$ cat src/rtl/lsu_agu.sv
// Load/store address-generation stage: computes rs1+imm, formats the LSU command,
// holds it for the two-cycle access and returns the result through a wbck handshake.
module lsu_agu #(
    parameter int XLEN = 32
) (
    input  logic                clk,
    input  logic                rst,
    input  logic                disp_i_valid,
    output logic                disp_o_ready,
    input  logic                disp_i_load,
    input  logic                disp_i_store,
    input  logic [2:0]          disp_i_funct3,
    input  logic [XLEN-1:0]     disp_i_rs1,
    input  logic [XLEN-1:0]     disp_i_imm,
    input  logic [XLEN-1:0]     disp_i_rs2,
    input  logic [4:0]          disp_i_rd_idx,
    output logic                agu_o_cmd_enable,
    output logic                agu_o_cmd_read,
    output logic                agu_o_cmd_write,
    output logic                agu_o_cmd_usign,
    output logic [1:0]          agu_o_cmd_size,
    output logic [XLEN-1:0]     agu_o_cmd_addr,
    output logic [XLEN-1:0]     agu_o_cmd_wdata,
    output logic [XLEN/8-1:0]   agu_o_cmd_wmask,
    output logic                agu_o_cmd_misalgn,
    input  logic [XLEN-1:0]     lsu_i_wbck_wdata,
    input  logic                lsu_i_wbck_err,
    output logic                wbck_o_valid,
    input  logic                wbck_i_ready,
    output logic [XLEN-1:0]     wbck_o_wdata,
    output logic [4:0]          wbck_o_rd_idx,
    output logic                wbck_o_rdwen,
    output logic                wbck_o_err,
    output logic [XLEN-1:0]     wbck_o_badaddr
);

    localparam int MW = XLEN / 8;

    typedef enum logic [1:0] {
        IDLE = 2'd0,
        ACC1 = 2'd1,
        ACC2 = 2'd2,
        WBCK = 2'd3
    } state_t;

    state_t r_state;
    state_t w_next;

    logic [XLEN-1:0] r_cmd_addr;
    logic [XLEN-1:0] r_cmd_wdata;
    logic [MW-1:0]   r_cmd_wmask;
    logic [1:0]      r_cmd_size;
    logic            r_cmd_read;
    logic            r_cmd_write;
    logic            r_cmd_usign;
    logic            r_cmd_misalgn;
    logic [4:0]      r_rd_idx;
    logic            r_err;
    logic            r_rdwen;
    logic [XLEN-1:0] r_wbck_wdata;
    logic [XLEN-1:0] r_badaddr;

    logic [XLEN-1:0] w_addr;
    logic [1:0]      w_size;
    logic            w_illegal;
    logic            w_misalgn;
    logic            w_accept;
    logic            w_err_fin;
    logic [XLEN-1:0] w_wdata;
    logic [MW-1:0]   w_wmask;

    assign w_addr    = disp_i_rs1 + disp_i_imm;
    assign w_size    = disp_i_funct3[1:0];
    assign w_illegal = (disp_i_funct3 == 3'b011) || (disp_i_funct3[2:1] == 2'b11)
                       || (disp_i_store && disp_i_funct3[2]);
    assign w_misalgn = w_illegal
                       || ((w_size == 2'b01) && w_addr[0])
                       || ((w_size == 2'b10) && (w_addr[1:0] != 2'b00));
    // Only a clean load-xor-store is taken; both/neither is consumed and dropped.
    assign w_accept  = (r_state == IDLE) && disp_i_valid && (disp_i_load ^ disp_i_store);
    assign w_err_fin = r_err | lsu_i_wbck_err;

    // Store data lane replication and byte-enable generation.
    always_comb begin
        w_wdata = {XLEN{1'b0}};
        w_wmask = {MW{1'b0}};
        if (disp_i_store && !w_misalgn) begin
            case (w_size)
                2'b00: begin
                    w_wdata = {MW{disp_i_rs2[7:0]}};
                    w_wmask = {{(MW-1){1'b0}}, 1'b1} << w_addr[1:0];
                end
                2'b01: begin
                    w_wdata = {(MW/2){disp_i_rs2[15:0]}};
                    w_wmask = w_addr[1] ? MW'(4'b1100) : MW'(4'b0011);
                end
                2'b10: begin
                    w_wdata = disp_i_rs2;
                    w_wmask = {MW{1'b1}};
                end
                default: begin
                    w_wdata = {XLEN{1'b0}};
                    w_wmask = {MW{1'b0}};
                end
            endcase
        end else begin
            w_wdata = {XLEN{1'b0}};
            w_wmask = {MW{1'b0}};
        end
    end

    // FSM state register.
    always_ff @(posedge clk) begin
        if (rst) begin
            r_state <= IDLE;
        end else begin
            r_state <= w_next;
        end
    end

    // FSM next-state logic.
    always_comb begin
        w_next = r_state;
        case (r_state)
            IDLE: begin
                if (w_accept) begin
                    w_next = w_misalgn ? WBCK : ACC1;
                end else begin
                    w_next = IDLE;
                end
            end
            ACC1: w_next = ACC2;
            ACC2: w_next = WBCK;
            WBCK: begin
                if (wbck_i_ready) begin
                    w_next = IDLE;
                end else begin
                    w_next = WBCK;
                end
            end
            default: w_next = IDLE;
        endcase
    end

    // FSM state decode for the handshake and enable outputs.
    always_comb begin
        disp_o_ready     = 1'b0;
        agu_o_cmd_enable = 1'b0;
        wbck_o_valid     = 1'b0;
        case (r_state)
            IDLE:    disp_o_ready     = 1'b1;
            ACC1:    agu_o_cmd_enable = 1'b1;
            ACC2:    agu_o_cmd_enable = 1'b1;
            WBCK:    wbck_o_valid     = 1'b1;
            default: disp_o_ready     = 1'b0;
        endcase
    end

    // Command capture on accept, result capture at the end of the access.
    always_ff @(posedge clk) begin
        if (rst) begin
            r_cmd_addr    <= {XLEN{1'b0}};
            r_cmd_wdata   <= {XLEN{1'b0}};
            r_cmd_wmask   <= {MW{1'b0}};
            r_cmd_size    <= 2'b00;
            r_cmd_read    <= 1'b0;
            r_cmd_write   <= 1'b0;
            r_cmd_usign   <= 1'b0;
            r_cmd_misalgn <= 1'b0;
            r_rd_idx      <= 5'd0;
            r_err         <= 1'b0;
            r_rdwen       <= 1'b0;
            r_wbck_wdata  <= {XLEN{1'b0}};
            r_badaddr     <= {XLEN{1'b0}};
        end else if (w_accept) begin
            r_cmd_addr    <= w_addr;
            r_cmd_wdata   <= w_wdata;
            r_cmd_wmask   <= w_wmask;
            r_cmd_size    <= w_size;
            r_cmd_read    <= disp_i_load;
            r_cmd_write   <= disp_i_store;
            r_cmd_usign   <= disp_i_funct3[2];
            r_cmd_misalgn <= w_misalgn;
            r_rd_idx      <= disp_i_rd_idx;
            r_err         <= w_misalgn;
            r_rdwen       <= 1'b0;
            r_wbck_wdata  <= {XLEN{1'b0}};
            r_badaddr     <= w_misalgn ? w_addr : {XLEN{1'b0}};
        end else if (r_state == ACC2) begin
            r_err         <= w_err_fin;
            r_rdwen       <= r_cmd_read && !w_err_fin && (r_rd_idx != 5'd0);
            r_wbck_wdata  <= (r_cmd_read && !w_err_fin) ? lsu_i_wbck_wdata : {XLEN{1'b0}};
            r_badaddr     <= w_err_fin ? r_cmd_addr : {XLEN{1'b0}};
        end
    end

    assign agu_o_cmd_read    = r_cmd_read;
    assign agu_o_cmd_write   = r_cmd_write;
    assign agu_o_cmd_usign   = r_cmd_usign;
    assign agu_o_cmd_size    = r_cmd_size;
    assign agu_o_cmd_addr    = r_cmd_addr;
    assign agu_o_cmd_wdata   = r_cmd_wdata;
    assign agu_o_cmd_wmask   = r_cmd_wmask;
    assign agu_o_cmd_misalgn = r_cmd_misalgn;
    assign wbck_o_wdata      = r_wbck_wdata;
    assign wbck_o_rd_idx     = r_rd_idx;
    assign wbck_o_rdwen      = r_rdwen;
    assign wbck_o_err        = r_err;
    assign wbck_o_badaddr    = r_badaddr;

endmodule

$ cat config.mk
export PLATFORM = asap7
export DESIGN_NAME = lsu_agu
export DESIGN_NICKNAME = d
export VERILOG_FILES = /design/src/rtl/lsu_agu.sv
export SDC_FILE = /design/constraint.sdc
export NUM_CORES = 1
export LEC_CHECK = 0
export ABC_CLOCK_PERIOD_IN_PS = 683
export CAP_MARGIN = 20
export CORE_ASPECT_RATIO = 1.5
export CORE_MARGIN = 1.2
export CORE_UTILIZATION = 25
export CORNER = BC
export CTS_BUF_LIST = BUFx8_ASAP7_75t_R
export DETAILED_ROUTE_END_ITERATION = 8
export DONT_BUFFER_PORTS = 1
export GPL_TIMING_DRIVEN = 0
export PLACE_DENSITY_LB_ADDON = 0.12
export SLEW_MARGIN = 30
export SYNTH_ARGS = -nofsm -noshare
export SYNTH_HDL_FRONTEND = slang
export SYNTH_SLANG_ARGS = --single-unit
export TNS_END_PERCENT = 20
$ cat constraint.sdc
# times in ps, capacitances in fF
create_clock -name clk -period 683 [get_ports clk]
set_clock_uncertainty 15 [all_clocks]
set_input_delay 136.6 -clock clk [delete_from_list [all_inputs] [get_ports clk]]
set_output_delay 136.6 -clock clk [all_outputs]
set_load 1 [all_outputs]
Word level (Yosys, flattened, before mapping)
Cells that the tools add are included.
Operators by class
  bitwise operators: 2
  shifts and indexed selects: 1
  equality and inequality tests: 7
  reductions and logical operators: 21
  mux-type cells: 19
  $add $sub $neg: 1
Operators with widths (number)
  two-way mux 32 bit: 6
  one-hot mux 32 bit (3 select lines): 1
  adder 32 bit: 1
  one-hot mux 4 bit (3 select lines): 1
  == test 2 bit, second input constant: 4
  logical AND 1 bit: 8
  two-way mux 4 bit: 2
  one-hot mux 2 bit (4 select lines): 1
  two-way mux 2 bit: 3
  two-way mux 1 bit: 5
  nonzero test 5 bit: 1
  == test 2 x 1 -> 1 bit, second input constant: 2
  zero test 2 bit: 2
  logical OR 1 bit: 4
  nonzero test 2 bit: 2
  OR reduction 2 bit: 2
  left shift 1 x 2 -> 4 bit, first input constant: 1
  == test 3 x 2 -> 1 bit, second input constant: 1
  zero test 1 bit: 2
  OR 1 bit: 1
  XOR 1 bit: 1
Storage, ports and cells
  flip-flop bits (word level): 147
  logic and storage cells: 65
  input port bits: 143
  output and inout bits: 148

Longest topological paths before layout
  word-level depth: 8
  gate-level depth with buffers: 11
  mapped depth without buffers: 11

Worst setup path before layout
Ideal clock, no wire load.
  path kind: input to register
  from: input disp_i_rs1[0]
  to: register r_cmd_addr[30] (netlist: agu_o_cmd_addr[30])
  required time: 660.5 ps
  slack: 301.6 ps
  library setup time: 7.5 ps
  cell stages on the path: 11
  arrival time: 358.9 ps
  path buffers: 0
  cells stage by stage: AND2x2 FAx1 INVx1 MAJx2 MAJx2 AO211x2 AO221x1 AO221x2 AO221x1 XNOR2x1 AO22x2
Between the ends
  cells in the longest elaborated chain, start to end: 1
RTL lines
  start, declared: line 13  | input logic [XLEN-1:0] disp_i_rs1,
  adder 32 bit: line 72  | assign w_addr = disp_i_rs1 + disp_i_imm;
  end signal, assigned: line 162  | r_cmd_addr <= {XLEN{1'b0}};
  end signal, assigned: line 176  | r_cmd_addr <= w_addr;
  end, declared: line 49  | logic [XLEN-1:0] r_cmd_addr;
Every way passes these cells.
A chain may end at the register's enable or synchronous reset.

Final worst setup path
  from: input disp_i_rs1[0]
  to: register r_badaddr[17] (netlist: wbck_o_badaddr[17])
Between the ends
  cells in the longest elaborated chain, start to end: 6
  elaborated cells between the ends (all ways): 8
  classes of those cells: add/sub (1); mux (2); reduce/logical (5)
RTL lines
  adder 32 bit *: line 72
  nonzero test 2 bit / logical AND 1 bit (equally long branches): line 78, 77
  logical AND 1 bit / logical OR 1 bit (equally long branches): line 78, 77
  logical OR 1 bit: line 78  | || ((w_size == 2'b10) && (w_addr[1:0] != 2'b00));
  two-way mux 32 bit *: line 188  | r_badaddr <= w_misalgn ? w_addr : {XLEN{1'b0}};
  two-way mux 32 bit *: line 175  | end else if (w_accept) begin
  end signal, assigned: line 174  | r_badaddr <= {XLEN{1'b0}};
  end signal, assigned: line 188
  end signal, assigned: line 193  | r_badaddr <= w_err_fin ? r_cmd_addr : {XLEN{1'b0}};
  end, declared: line 61  | logic [XLEN-1:0] r_badaddr;
Every way passes the cells marked *; elsewhere a longest branch is shown, timed or not.

==> flow_summary.toml <==
[detailed_routing]
vias = 9281
overall_routed_net_length_mm = 4.28
drt-wirelength-per-cell_um = 3.45
first_iter_violations = 168
post_drt_via_cell_ratio = 7.48
antenna_nets_post_route = 0
detailedRoute.firstPassIterationCount = 4
detail_route.drc_violations = 0

[finish]
post-route-cell-area_um2 = 137
post_route_cells_drive_above_1_share = 0.390
fillers = 2325
final_nets = 1170
area.growth.synth_to_final_pct = 8.66
diodes_inserted = 0
fraction_of_the_core_area_covered_by_cells_at_the_end_of_the_flow = 0.275

[cts]
clock_edge_transition_at_the_registers_on_the_reported_setup_and_hold_paths_ps = 14
maximum_count_of_clock_buffers_along_a_single_path = 2
cts_hold_buffers = 0
post_cts_resized = 0
post-cts-setup-buffer-count = 0
maximum_level_of_the_cts_h_tree = 4
cts-buffers-inserted = 17
tritoncts = "done"
cts.sink_count = 147
cts-root-buf = "BUFx8"
clk_latency_ps = 50

[timing]
grt_setup_unrepaired = "no"
hold_ws_ps = 23.5
setup_viol = 0
hold_violations = 0
report.final.slew_viol_count = 0
worst_slew_pin_slew_ps = 84.8
final.min_clock_period_ps = 367
timing.fmax_mhz = 2730
final_worst_path_cycle_share = 0.537
slew_headroom = 0.735
timing.setup.tns_ps = 0

[yosys]
synth_top_cells_by_count = "165 x INVx1, 147 x DFFHQNx1, 116 x AND2x2, 103 x AO21x1, 60 x OA211x2"
synthDominantAreaCellType = "DFFHQNx1"
ys.flop_type = "DFFHQNx1"
synth_area_leaders = "DFFHQNx1 34%, AND2x2 8.0%, AO21x1 7.1%"
synth-seq-area-share = 0.339
synth_cell_type_count = 39
synth.most_common_cell = "INVx1"
synth.net_count = 1151
synthArstFlopShare = 0
synth_seq_cells = 147
postSynthCellCount = 1007
syn_avg_cell_area_um2 = 0.126
yosys_warn_count = 1
synth_top_cell_area_share = 0.339
synth.cell_area_um2 = 126

[grt]
gr-total-overflow = 0
number_of_global_route_vias_before_repair = 8565
global_route.usage.m3 = 0.168
top_usage_layer = "M3"
grt.m4_usage = 0.0506
track_usage = 0.0811
gr-usage-m2 = 0.155
grt_max_degree = 17
wire_length_of_the_first_global_routing_pass_mm = 5.92

[placed_design]
placement.cell_area_um2 = 132
hpwl_mm = 3.48
place_congestion = 0.577
buffer_ports.inserted = 0

[floorplanning]
initial_utilization = 0.253
chipHeight_um = 29.9
core_region_area_um2 = 499
fp.dieW_um = 20.8
fp-row-count = 101
ios = 291
die-area_um2 = 621

[setup_path]
cp.buffers_inverters = 2
critical_path_peak_fanout = 10
worstSetupEndpointType = "register"
crit_path_cell_trace = "AND2x2 > FAx1 > INVx1 > OR4x1 > AND2x2 > NAND2x1 > BUFx2 > OAI21x1 > OA211x2"
timing.critical_path.from_type = "input pin"
timing.critical_path.slowest_cell_delay_ps = 45
path_delay_family = "simple AND/OR/NAND/NOR gates"
critical_path_arrival_ps = 397
worstSetupPathType = "in -> reg"
timing.critical_path.slowest_stage_cell = "BUFx2"
cpMostUsedCell = "AND2x2"
worst_ep_required_time_ps = 714

[job]
max_cap_viol_count = 0

[power]
power.leakage_nw = 86.6
power-per-cell-area_nw_per_um2 = 6880
ir_worst_vdd_v = 0.00169

[min_path]
min_path_type = "reg -> reg"

[run_status]
run_status = "complete, no violations"
==> worst register-to-register path, delay by kind of cell (launching register included) <==
kind	cells	stage delay [ps]
simple gates	3	107
compound gates	1	26
buf+inv	3	94
flops	1	36
==> final timing paths <==
check	from	to	slack, ps	cells after the start
worst max-delay path	disp_i_rs1[0]	wbck_o_badaddr[17]$_SDFFE_PP0P_	316	9
worst min-delay path	agu_o_cmd_addr[15]$_SDFFE_PP0P_	agu_o_cmd_addr[15]$_SDFFE_PP0P_	24	1
worst max register to register	r_state[0]$_SDFF_PP0_	wbck_o_badaddr[5]$_SDFFE_PP0P_	397	7
worst min register to register	agu_o_cmd_addr[15]$_SDFFE_PP0P_	agu_o_cmd_addr[15]$_SDFFE_PP0P_	24	1
==> logic make-up (layout without fill, tap and decap cells) <==
group	Yosys count	after routing	share of synthesized area
buffers and inverters	218	250	0.0881
XOR/XNOR	66	66	0.0842
AO/OA/AOI/OAI	343	343	0.311
flip-flops	147	147	0.339
adder cells (fa/ha/maj)	33	33	0.0348
AND/OR/NAND/NOR	200	200	0.143
==> state kept, by name, indices dropped and copies added (netlist names) <==
register	flops
agu_o_cmd_usign	1
agu_o_cmd_misalgn	1
wbck_o_rd_idx	5
agu_o_cmd_read	1
wbck_o_rdwen	1
agu_o_cmd_size	2
agu_o_cmd_wmask	4
r_state	2
wbck_o_badaddr	32
agu_o_cmd_addr	32
agu_o_cmd_write	1
agu_o_cmd_wdata	32
wbck_o_err	1
wbck_o_wdata	32
==> layout by cell type, fill, tap and decap left out, drive strengths merged, types with 5 or more instances in the layout <==
cell type,netlist,layout
AO32,37,37
OR3,5,5
OA21,29,29
AND2,116,116
OR2,11,11
BUF,53,71
AND4,8,8
NAND3,5,5
AO21,104,104
NOR2,7,7
INV,165,176
AOI21,10,10
AOI211,5,5
OAI22,10,10
XNOR2,23,23
MAJ,32,32
DFFHQN,147,147
AND3,27,27
OA211,60,60
NAND2,16,16
AO221,17,17
OAI21,17,17
XOR2,43,43
AO22,44,44
==> power breakdown <==
| part | internal [mW] | switching [mW] |
|---|---|---|
| clock network | 0.132 | 0.145 |
| logic | 0.137 | 0.151 |
| registers | 0.368 | 0.0113 |
==> layout make-up <==
type | count | area, um2 | share of cell area
Buffer | 53 | 3.92 | 0.0286
Clock buffer | 18 | 3.15 | 0.0229
Clock inverter | 14 | 1.91 | 0.0139
Inverter | 165 | 7.22 | 0.0525
Multi-Input combinational cell | 642 | 72.4 | 0.527
Sequential cell | 147 | 42.9 | 0.312
Tap cell | 202 | 5.89 | 0.0429
==> layer usage <==
layer  share of wire  routed length (um)
M3              0.48                2050
M5             0.040                 170
M6                 0                   0
M7                 0                   0
M2              0.35                1520
M4              0.13                 545
==> stage by stage <==
stage,total power [mW],setup WS (ps),cells
after detailed placement,0.685,254,1209
after global routing,0.980,308,1241
after CTS,0.958,313,1241
after global placement,0.685,256,1209
final,0.944,316,1241
after floorplan,0.634,302,1007
(Power assumes the default switching activity.)
